$ cat src/rtl/ast_arb_pkg.sv
// ----------------------------------------------------------------------------
// ast_arb_pkg
// Shared types and helpers for the packet-level round-robin Avalon-ST arbiter.
//   state_t : arbiter FSM state (IDLE = free to pick, LOCK = packet in flight)
//   idx_w() : width of an index able to address n inputs (minimum 1 bit)
// ----------------------------------------------------------------------------
package ast_arb_pkg;

    typedef enum logic {
        IDLE = 1'b0,
        LOCK = 1'b1
    } state_t;

    function automatic int idx_w(input int n);
        return (n <= 1) ? 1 : $clog2(n);
    endfunction

endpackage

$ cat src/rtl/ast_rr_packet_arb_if.sv
// ----------------------------------------------------------------------------
// ast_rr_packet_arb_if
// Bundles the IN_DIRS_CNT Avalon-ST sink streams and the merged Avalon-ST
// source stream of the packet arbiter.
//   ast_sink_*   : per-input data/valid/ready/empty/startofpacket/endofpacket
//   ast_source_* : merged data/valid/ready/empty/startofpacket/endofpacket
// Modports:
//   slave  : the arbiter's view (consumes sinks, produces the source)
//   master : the surrounding logic's view (produces sinks, consumes source)
// ----------------------------------------------------------------------------
interface ast_rr_packet_arb_if #(
    parameter int BYTE_W      = 8,
    parameter int IN_DIRS_CNT = 4,
    parameter int AST_SYMBOLS = 1,
    parameter int AST_EMPTY_W = (AST_SYMBOLS == 1) ? 1 : $clog2(AST_SYMBOLS)
);

    logic [IN_DIRS_CNT-1:0][AST_SYMBOLS-1:0][BYTE_W-1:0] ast_sink_data_i;
    logic [IN_DIRS_CNT-1:0]                              ast_sink_valid_i;
    logic [IN_DIRS_CNT-1:0]                              ast_sink_ready_o;
    logic [IN_DIRS_CNT-1:0][AST_EMPTY_W-1:0]             ast_sink_empty_i;
    logic [IN_DIRS_CNT-1:0]                              ast_sink_startofpacket_i;
    logic [IN_DIRS_CNT-1:0]                              ast_sink_endofpacket_i;

    logic [AST_SYMBOLS-1:0][BYTE_W-1:0]                  ast_source_data_o;
    logic                                                ast_source_ready_i;
    logic                                                ast_source_valid_o;
    logic [AST_EMPTY_W-1:0]                              ast_source_empty_o;
    logic                                                ast_source_startofpacket_o;
    logic                                                ast_source_endofpacket_o;

    modport slave (
        input  ast_sink_data_i, ast_sink_valid_i, ast_sink_empty_i,
               ast_sink_startofpacket_i, ast_sink_endofpacket_i,
               ast_source_ready_i,
        output ast_sink_ready_o,
               ast_source_data_o, ast_source_valid_o, ast_source_empty_o,
               ast_source_startofpacket_o, ast_source_endofpacket_o
    );

    modport master (
        output ast_sink_data_i, ast_sink_valid_i, ast_sink_empty_i,
               ast_sink_startofpacket_i, ast_sink_endofpacket_i,
               ast_source_ready_i,
        input  ast_sink_ready_o,
               ast_source_data_o, ast_source_valid_o, ast_source_empty_o,
               ast_source_startofpacket_o, ast_source_endofpacket_o
    );

endinterface

$ cat src/rtl/rr_arb_pick.sv
// ----------------------------------------------------------------------------
// rr_arb_pick
// Combinational round-robin picker. Returns the first requester found when
// searching last_idx+1, last_idx+2, ... modulo N.
//   req      : request vector, one bit per input
//   last_idx : index served most recently (lowest priority this round)
//   pick_idx : selected index (meaningful only when pick_vld)
//   pick_vld : at least one request is present
// ----------------------------------------------------------------------------
module rr_arb_pick
    import ast_arb_pkg::*;
#(
    parameter int N     = 4,
    parameter int IDX_W = idx_w(N)
) (
    input  logic [N-1:0]     req,
    input  logic [IDX_W-1:0] last_idx,
    output logic [IDX_W-1:0] pick_idx,
    output logic             pick_vld
);

    logic [IDX_W:0]   start;
    logic [2*N-1:0]   dbl;
    logic [N-1:0]     rot;
    logic [IDX_W:0]   off;
    logic [IDX_W:0]   sum;

    // Duplicating req makes the rotate a plain right shift: bit k of rot is
    // input (start + k) mod N. The lowest set bit of rot is the winner.
    always_comb begin
        start = {1'b0, last_idx} + (IDX_W+1)'(1);
        dbl   = {req, req} >> start;
        rot   = dbl[N-1:0];
        off   = '0;
        for (int k = N - 1; k >= 0; k--) begin
            if (rot[k]) begin
                off = (IDX_W+1)'(k);
            end
        end
        // start <= N and off <= N-1, so a single conditional subtract wraps.
        sum = start + off;
        if (sum >= (IDX_W+1)'(N)) begin
            sum = sum - (IDX_W+1)'(N);
        end
        pick_idx = sum[IDX_W-1:0];
        pick_vld = |req;
    end

endmodule

$ cat src/rtl/ast_rr_packet_arb.sv
// ----------------------------------------------------------------------------
// ast_rr_packet_arb
// Packet-level round-robin arbiter merging IN_DIRS_CNT Avalon-ST sinks into one
// registered Avalon-ST source. A grant is held from SOP to EOP so packets never
// interleave; back-to-back packets from different inputs flow without bubbles.
//   clk_i       : clock
//   rst_i       : asynchronous active-high reset
//   bus         : sink and source streams (slave modport)
//   grant_idx_o : input that supplied the beat currently on the source
//   proto_err_o : one-cycle pulse alongside a beat with bad framing
//                 (SOP=0 when starting a packet, SOP=1 inside a packet)
// ----------------------------------------------------------------------------
module ast_rr_packet_arb
    import ast_arb_pkg::*;
#(
    parameter int BYTE_W      = 8,
    parameter int IN_DIRS_CNT = 4,
    parameter int AST_SYMBOLS = 1,
    parameter int AST_EMPTY_W = (AST_SYMBOLS == 1) ? 1 : $clog2(AST_SYMBOLS),
    parameter int IDX_W       = idx_w(IN_DIRS_CNT)
) (
    input  logic              clk_i,
    input  logic              rst_i,
    ast_rr_packet_arb_if.slave bus,
    output logic [IDX_W-1:0]  grant_idx_o,
    output logic              proto_err_o
);

    state_t                             state;
    state_t                             state_nxt;
    logic [IDX_W-1:0]                   last_idx;
    logic [IDX_W-1:0]                   lock_idx;
    logic [IDX_W-1:0]                   pick_idx;
    logic                               pick_vld;
    logic [IDX_W-1:0]                   cur_idx;
    logic                               cur_vld;
    logic                               pipe_ready;

    logic                               xfer_p0;
    logic [AST_SYMBOLS-1:0][BYTE_W-1:0] data_p0;
    logic [AST_EMPTY_W-1:0]             empty_p0;
    logic                               sop_p0;
    logic                               eop_p0;
    logic                               frame_err_p0;

    logic [AST_SYMBOLS-1:0][BYTE_W-1:0] data_p1;
    logic [AST_EMPTY_W-1:0]             empty_p1;
    logic                               sop_p1;
    logic                               eop_p1;
    logic                               vld_p1;
    logic                               err_p1;
    logic [IDX_W-1:0]                   grant_p1;

    rr_arb_pick #(
        .N     (IN_DIRS_CNT),
        .IDX_W (IDX_W)
    ) u_pick (
        .req      (bus.ast_sink_valid_i),
        .last_idx (last_idx),
        .pick_idx (pick_idx),
        .pick_vld (pick_vld)
    );

    assign pipe_ready = !vld_p1 || bus.ast_source_ready_i;

    // ---- stage p0: select the granted sink beat ----
    assign xfer_p0  = bus.ast_sink_valid_i[cur_idx] && bus.ast_sink_ready_o[cur_idx];
    assign data_p0  = bus.ast_sink_data_i[cur_idx];
    assign empty_p0 = bus.ast_sink_empty_i[cur_idx];
    assign sop_p0   = bus.ast_sink_startofpacket_i[cur_idx];
    assign eop_p0   = bus.ast_sink_endofpacket_i[cur_idx];
    // A packet must open with SOP when idle and must not repeat SOP while locked.
    assign frame_err_p0 = (state == IDLE) ? !sop_p0 : sop_p0;

    // FSM state register plus the round-robin bookkeeping it drives.
    always_ff @(posedge clk_i or posedge rst_i) begin
        if (rst_i) begin
            state    <= IDLE;
            last_idx <= IDX_W'(IN_DIRS_CNT - 1);
            lock_idx <= '0;
        end else begin
            state <= state_nxt;
            if (xfer_p0 && eop_p0) begin
                last_idx <= cur_idx;
            end
            if (xfer_p0 && (state == IDLE) && !eop_p0) begin
                lock_idx <= cur_idx;
            end
        end
    end

    // FSM next state: single-beat packets never leave IDLE.
    always_comb begin
        state_nxt = state;
        case (state)
            IDLE: if (xfer_p0 && !eop_p0) state_nxt = LOCK;
            LOCK: if (xfer_p0 && eop_p0)  state_nxt = IDLE;
        endcase
    end

    // FSM outputs: in LOCK only the locked input may advance, even if it
    // has dropped valid. Ready is forced low while reset is held.
    always_comb begin
        cur_idx              = (state == LOCK) ? lock_idx : pick_idx;
        cur_vld              = (state == LOCK) ? 1'b1 : pick_vld;
        bus.ast_sink_ready_o = '0;
        if (pipe_ready && cur_vld && !rst_i) begin
            bus.ast_sink_ready_o[cur_idx] = 1'b1;
        end
    end

    // ---- stage p1: registered source ----
    always_ff @(posedge clk_i or posedge rst_i) begin
        if (rst_i) begin
            data_p1  <= '0;
            empty_p1 <= '0;
            sop_p1   <= 1'b0;
            eop_p1   <= 1'b0;
            vld_p1   <= 1'b0;
            err_p1   <= 1'b0;
            grant_p1 <= '0;
        end else begin
            err_p1 <= xfer_p0 && frame_err_p0;
            if (xfer_p0) begin
                data_p1  <= data_p0;
                empty_p1 <= empty_p0;
                sop_p1   <= sop_p0;
                eop_p1   <= eop_p0;
                grant_p1 <= cur_idx;
                vld_p1   <= 1'b1;
            end else if (bus.ast_source_ready_i) begin
                vld_p1 <= 1'b0;
            end
        end
    end

    assign bus.ast_source_data_o          = data_p1;
    assign bus.ast_source_empty_o         = empty_p1;
    assign bus.ast_source_startofpacket_o = sop_p1;
    assign bus.ast_source_endofpacket_o   = eop_p1;
    assign bus.ast_source_valid_o         = vld_p1;
    assign grant_idx_o                    = grant_p1;
    assign proto_err_o                    = err_p1;

endmodule

$ cat src/flat_wrapper.sv
// flat-port wrapper written by rule: the top's interface ports become plain ports
module ast_rr_packet_arb_flat import ast_arb_pkg::*;
#(
    parameter int BYTE_W      = 8,
    parameter int IN_DIRS_CNT = 4,
    parameter int AST_SYMBOLS = 1,
    parameter int AST_EMPTY_W = (AST_SYMBOLS == 1) ? 1 : $clog2(AST_SYMBOLS),
    parameter int IDX_W       = idx_w(IN_DIRS_CNT)
)
  (clk_i, rst_i, grant_idx_o, proto_err_o, bus_ast_sink_data_i, bus_ast_sink_valid_i, bus_ast_sink_empty_i, bus_ast_sink_startofpacket_i, bus_ast_sink_endofpacket_i, bus_ast_source_ready_i, bus_ast_sink_ready_o, bus_ast_source_data_o, bus_ast_source_valid_o, bus_ast_source_empty_o, bus_ast_source_startofpacket_o, bus_ast_source_endofpacket_o);
  ast_rr_packet_arb_if #(.BYTE_W(BYTE_W), .IN_DIRS_CNT(IN_DIRS_CNT), .AST_SYMBOLS(AST_SYMBOLS), .AST_EMPTY_W(AST_EMPTY_W)) bus_i ();
  input  logic clk_i;
  input  logic rst_i;
  output logic [IDX_W-1:0] grant_idx_o;
  output logic proto_err_o;
  input wire logic [$bits(bus_i.ast_sink_data_i)-1:0] bus_ast_sink_data_i;
  input wire logic [$bits(bus_i.ast_sink_valid_i)-1:0] bus_ast_sink_valid_i;
  input wire logic [$bits(bus_i.ast_sink_empty_i)-1:0] bus_ast_sink_empty_i;
  input wire logic [$bits(bus_i.ast_sink_startofpacket_i)-1:0] bus_ast_sink_startofpacket_i;
  input wire logic [$bits(bus_i.ast_sink_endofpacket_i)-1:0] bus_ast_sink_endofpacket_i;
  input wire logic [$bits(bus_i.ast_source_ready_i)-1:0] bus_ast_source_ready_i;
  output wire logic [$bits(bus_i.ast_sink_ready_o)-1:0] bus_ast_sink_ready_o;
  output wire logic [$bits(bus_i.ast_source_data_o)-1:0] bus_ast_source_data_o;
  output wire logic [$bits(bus_i.ast_source_valid_o)-1:0] bus_ast_source_valid_o;
  output wire logic [$bits(bus_i.ast_source_empty_o)-1:0] bus_ast_source_empty_o;
  output wire logic [$bits(bus_i.ast_source_startofpacket_o)-1:0] bus_ast_source_startofpacket_o;
  output wire logic [$bits(bus_i.ast_source_endofpacket_o)-1:0] bus_ast_source_endofpacket_o;
  assign bus_i.ast_sink_data_i = bus_ast_sink_data_i;
  assign bus_i.ast_sink_valid_i = bus_ast_sink_valid_i;
  assign bus_i.ast_sink_empty_i = bus_ast_sink_empty_i;
  assign bus_i.ast_sink_startofpacket_i = bus_ast_sink_startofpacket_i;
  assign bus_i.ast_sink_endofpacket_i = bus_ast_sink_endofpacket_i;
  assign bus_i.ast_source_ready_i = bus_ast_source_ready_i;
  assign bus_ast_sink_ready_o = bus_i.ast_sink_ready_o;
  assign bus_ast_source_data_o = bus_i.ast_source_data_o;
  assign bus_ast_source_valid_o = bus_i.ast_source_valid_o;
  assign bus_ast_source_empty_o = bus_i.ast_source_empty_o;
  assign bus_ast_source_startofpacket_o = bus_i.ast_source_startofpacket_o;
  assign bus_ast_source_endofpacket_o = bus_i.ast_source_endofpacket_o;
  ast_rr_packet_arb #(.BYTE_W(BYTE_W), .IN_DIRS_CNT(IN_DIRS_CNT), .AST_SYMBOLS(AST_SYMBOLS), .AST_EMPTY_W(AST_EMPTY_W), .IDX_W(IDX_W)) u_core (.clk_i(clk_i), .rst_i(rst_i), .bus(bus_i), .grant_idx_o(grant_idx_o), .proto_err_o(proto_err_o));
endmodule
$ cat config.mk
export PLATFORM = asap7
export DESIGN_NAME = ast_rr_packet_arb_flat
export DESIGN_NICKNAME = d
export VERILOG_FILES = /design/src/rtl/ast_arb_pkg.sv /design/src/rtl/ast_rr_packet_arb_if.sv /design/src/rtl/rr_arb_pick.sv /design/src/rtl/ast_rr_packet_arb.sv /design/src/flat_wrapper.sv
export SDC_FILE = /design/constraint.sdc
export NUM_CORES = 1
export LEC_CHECK = 0
export BUFFER_PORTS_ARGS = -buffer_cell BUFx2_ASAP7_75t_R
export CORE_ASPECT_RATIO = 0.5
export CORE_UTILIZATION = 42
export CORNER = TC
export DETAILED_ROUTE_END_ITERATION = 6
export HOLD_SLACK_MARGIN = 6.0
export PLACE_DENSITY = 0.72
export SLEW_MARGIN = 5
export SYNTH_ARGS = -nofsm -noshare
export SYNTH_HDL_FRONTEND = slang
export SYNTH_SLANG_ARGS = --single-unit
$ cat constraint.sdc
# times in ps, capacitances in fF
create_clock -name clk_i -period 440 [get_ports clk_i]
set_clock_uncertainty 10 [all_clocks]
set_input_delay 88 -clock clk_i [delete_from_list [all_inputs] [get_ports clk_i]]
set_output_delay 88 -clock clk_i [all_outputs]
set_load 5 [all_outputs]
==> results_dict.tcl <==
set metrics [dict create \
    run_status "finished, violations left" \
    failed_checks "setup timing" \
    yosysWarningCount 1 \
    dpl.hpwl_um 515 \
    cell_count_after_synthesis 219 \
    pin_count_of_the_biggest_net_entering_global_routing 21 \
    finalWorstPathRequiredPeriod_ps 456 \
    post_synth_fa_ha_maj_area_fraction_pct 0 \
    synth_cell_types 34 \
    worst-endpoint-required_ps 342 \
    crit_path_max_incr_delay_ps 85 \
    clock_latency_ps 53 \
    yosysSeqAreaShare_pct 29.0 \
    final_max_slew_viol_count 0 \
    rrSetupSlack_ps 7 \
    worst_min_path_class "primary input to flop" \
    critical_path_source_type "flop" \
    placeable_core_region_um2 60.1 \
    power_frac_comb_pct 77.3 \
    reg2reg_depth 11 \
    setup_viol_count_final 4 \
    switching_power_w 0.000272 \
    syn_area_um2 26.2 \
    layout-drive-gt1-share_pct 52.9 \
    seq_power_share_pct 17.6 \
    fillerInstances 327 \
    worst_hold_startpoint "bus_ast_source_ready_i" \
    io-pin-count 70 \
    port_buffers 69 \
    yosys-top-cells-area "DFFASRHQNx1_ASAP7_75t_R (29%), AND2x2_ASAP7_75t_R (11%), AO21x1_ASAP7_75t_R (6.7%)" \
    nets 381 \
    ctsHoldBuffers 0 \
    max_clock_freq_mhz 2190 \
    p_int_w 0.000339 \
    synth_top_area_share_pct 29.0 \
    yosys.area_share.simple_pct 32.2 \
    arrival_ps 358 \
    postSynthAreaPerCell_um2 0.119 \
    sw_share_pct 44.5 \
    vdd_ir_drop_max_v 0.00865 \
    remaining_drc_errors 0 \
    gr-total-overflow 0 \
    worst_r2r_startpoint "u_core.last_idx[0]" \
    yosys_register_bits 20 \
    worst_setup_path_end_kind "primary output" \
    crit_path_cell_trace "AND2x2 -> AO22x2 -> AOI221x1 -> BUFx6f -> AND3x4 -> OA31x2 -> AND3x1 -> BUFx3" \
    grt_setup_unrepaired "yes" \
    number_of_global_route_vias_before_repair 2452 \
    floorplan.initialDensity_pct 43.5 \
    finalWorstSetupSlack_ps -16.0 \
    clock_sink_count 20 \
    avgViaCountPerCell 6.63 \
    cell_family_with_most_cp_delay "simple AND/OR/NAND/NOR gates" \
    final-seq-area_um2 7.58 \
    cp.buffers_inverters 2 \
    worst_slew_pin_slew_ps 67.4 \
    place_worst_setup_slack_ps -3.96 \
    slew_headroom_pct 78.9 \
    powerDensity_nw_per_um2 17100 \
    grt_overall_usage_pct 8.06 \
    floorplan.die.height_um 7.58 \
    wire_length_reported_by_the_detailed_router_um 644 \
    clock_tree.buffer_depth 2 \
    chipWidth_um 13.2 \
    cts.root.buffer_cell "BUFx4_ASAP7_75t_R" \
    multi_input_comb_area_um2 16.3 \
    avgRoutedWirePerCell_um 1.75 \
    drtIter0Drc 55 \
    synth_compound_gate_area_share_pct 28.3 \
    period_share_pct 104 \
    hold_path_end "u_core.bus.ast_source_valid_o" \
    path_class "flop to primary output" \
    place.gp.congestion 0.539 \
    report.final.hold_viol_count 0 \
    timing.hold.worst_path_depth 2 \
    tritoncts.num_buffers 3 \
    leakage_nw 27.7 \
    clock_tree_from_tritoncts "done" \
    maxCapViolations 0 \
    dr_total_vias 2445 \
    die_area_um2 99.8 \
    share_clk_of_total_power_pct 5.1 \
    worst_setup_hold_path_clk_slew_ps 23 \
    dominant_combinational_cell_family_by_area_after_synthesis "simple AND/OR/NAND/NOR gates" \
    drtAntennaViolNets 0 \
    placedInstanceArea_um2 33.7 \
    critPathSlowestCell "DFFASRHQNx1_ASAP7_75t_R" \
    rows 20 \
    worstReg2RegEnd "u_core.bus.ast_source_data_o[5]" \
    diodes 0 \
    yosysTopAreaCell "DFFASRHQNx1_ASAP7_75t_R" \
    final_design_instance_area_without_fill_um2 35.6 \
    grt_first_pass_wirelength_um 1070 \
    areaGrowthSynthToFinish_pct 36.2 \
    h-tree-depth 1 \
    critical_path.max_fanout 5 \
    synth_xor_xnor_area_share_pct 1.23 \
    drt-pass1-iter-count 4 \
]
## through the flow
step           hold WS, ps  total power (W)  std cells  util, %  TNS, ps
4_1_cts               34.1         0.000603        367     58.7    -39.5
5_1_grt               33.1         0.000634        369     59.3     -116
3_3_place_gp          46.7         0.000541        352     56.1        0
6_report              33.9         0.000610        369     59.3    -53.0
3_5_place_dp          47.4         0.000546        352     56.1    -7.99
2_1_floorplan         44.9         0.000473        238        -        0
## worst reg2reg max path: cells and delay by family, from the launching register on
family / cells / stage delay (ps)
compound gates: 4 / 125
buf+inv: 4 / 92
flops: 1 / 85
simple gates: 3 / 118
## timing repair
item / 4_1_cts / 5_1_grt
pin swaps: 3 / 12
setup buffers: 11 / 2
setup endpoints to repair: 4 / 4
resized for setup: 6 / 3
## cell families after synthesis
logic type	count (synthesis)
compound gates	63
xor+xnor	2
buf+inv	42
flops	20
other cells	1
simple gates	91
## how the worst max path moves through the flow
| stage | cells after the start | slack [ps] | startpoint | to |
|---|---|---|---|---|
| after global routing | 8 | -25 | u_core.last_idx[0] | bus_ast_sink_ready_o[2] |
| after CTS | 8 | -16 | u_core.last_idx[0] | bus_ast_sink_ready_o[2] |
| final | 8 | -16 | u_core.last_idx[0] | bus_ast_sink_ready_o[2] |
| after floorplan | 10 | 0.8 | bus_ast_sink_valid_i[3] | u_core.bus.ast_source_data_o[5] |
| after global placement | 12 | 0.9 | bus_ast_sink_valid_i[0] | u_core.bus.ast_source_data_o[5] |
| after detailed placement | 12 | -4 | bus_ast_sink_valid_i[0] | u_core.bus.ast_source_data_o[5] |
## registers in the layout, summed over array words and instances (netlist names)
name                                   flops
u_core.bus.ast_source_empty_o              1
u_core.last_idx                            2
u_core.bus.ast_source_startofpacket_o      1
u_core.bus.ast_source_data_o               8
u_core.state                               1
u_core.grant_idx_o                         2
u_core.bus.ast_source_endofpacket_o        1
u_core.bus.ast_source_valid_o              1
u_core.proto_err_o                         1
u_core.lock_idx                            2
## synth_stat cells, drive strengths merged
library cell	n
TIEHI	1
AND3	9
INV	30
AND4	4
OR3	15
AO21	21
NAND2	12
OAI21	2
OA21	9
AND5	1
DFFASRHQN	20
OA31	1
OR2	3
AND2	34
OR4	7
AO32	1
NOR2	3
AOI22	4
OA211	13
BUF	12
AOI21	2
XNOR2	1
AO22	4
NAND3	1
AO221	2
AOI221	1
AO31	3
XOR2	1
OR5	2
## final cells by class
| type | count | area share [%] |
|---|---|---|
| multi-input cells | 156 | 45.8 |
| repair buffers | 99 | 22.2 |
| flip-flops and latches | 20 | 21.3 |
| inverters | 30 | 3.89 |
| well taps | 40 | 3.27 |
| tie cells | 20 | 2.46 |
| clock buffers | 3 | 0.860 |
| clock inverters | 1 | 0.205 |
## routing by layer
layer / part of all wire [%] / GRT usage (%) / wire length (um) / vias to the layer above
M1: - / - / - / 964
M2: 34 / 17.0 / 220 / 1241
M3: 49 / 16.8 / 314 / 184
M5: 7.9 / 4.09 / 51 / 0
M6: 0 / 0 / 0 / 0
M4: 9.0 / 1.53 / 58 / 56
M7: 0 / 0 / 0 / -
## power groups by stage
stage	registers (W)	logic (W)	clock network (W)
final	0.000107	0.000472	0.0000313
after global routing	0.000109	0.000492	0.0000331
after CTS	0.000107	0.000465	0.0000314
after detailed placement	0.000108	0.000438	0
after global placement	0.000108	0.000433	0
after floorplan	0.000105	0.000367	0
## cell usage in the layout, fill, tap and decap left out, types with 2 or more instances in the layout
master,count
TIEHIx1_ASAP7_75t_R,20
BUFx2_ASAP7_75t_R,65
AO31x2_ASAP7_75t_R,3
BUFx6f_ASAP7_75t_R,3
OR5x1_ASAP7_75t_R,2
BUFx3_ASAP7_75t_R,30
AND3x1_ASAP7_75t_R,8
AO21x1_ASAP7_75t_R,20
INVx1_ASAP7_75t_R,28
OR3x1_ASAP7_75t_R,15
NAND2x1_ASAP7_75t_R,12
AND2x2_ASAP7_75t_R,33
AND4x1_ASAP7_75t_R,4
NOR2x1_ASAP7_75t_R,3
DFFASRHQNx1_ASAP7_75t_R,20
AO221x1_ASAP7_75t_R,2
AO22x1_ASAP7_75t_R,3
OR4x1_ASAP7_75t_R,7
OAI21x1_ASAP7_75t_R,2
AOI22x1_ASAP7_75t_R,4
OR2x2_ASAP7_75t_R,3
OA211x2_ASAP7_75t_R,13
AOI21x1_ASAP7_75t_R,2
OA21x2_ASAP7_75t_R,9
BUFx4_ASAP7_75t_R,3
No activity file was read; power rests on OpenSTA's default activity.
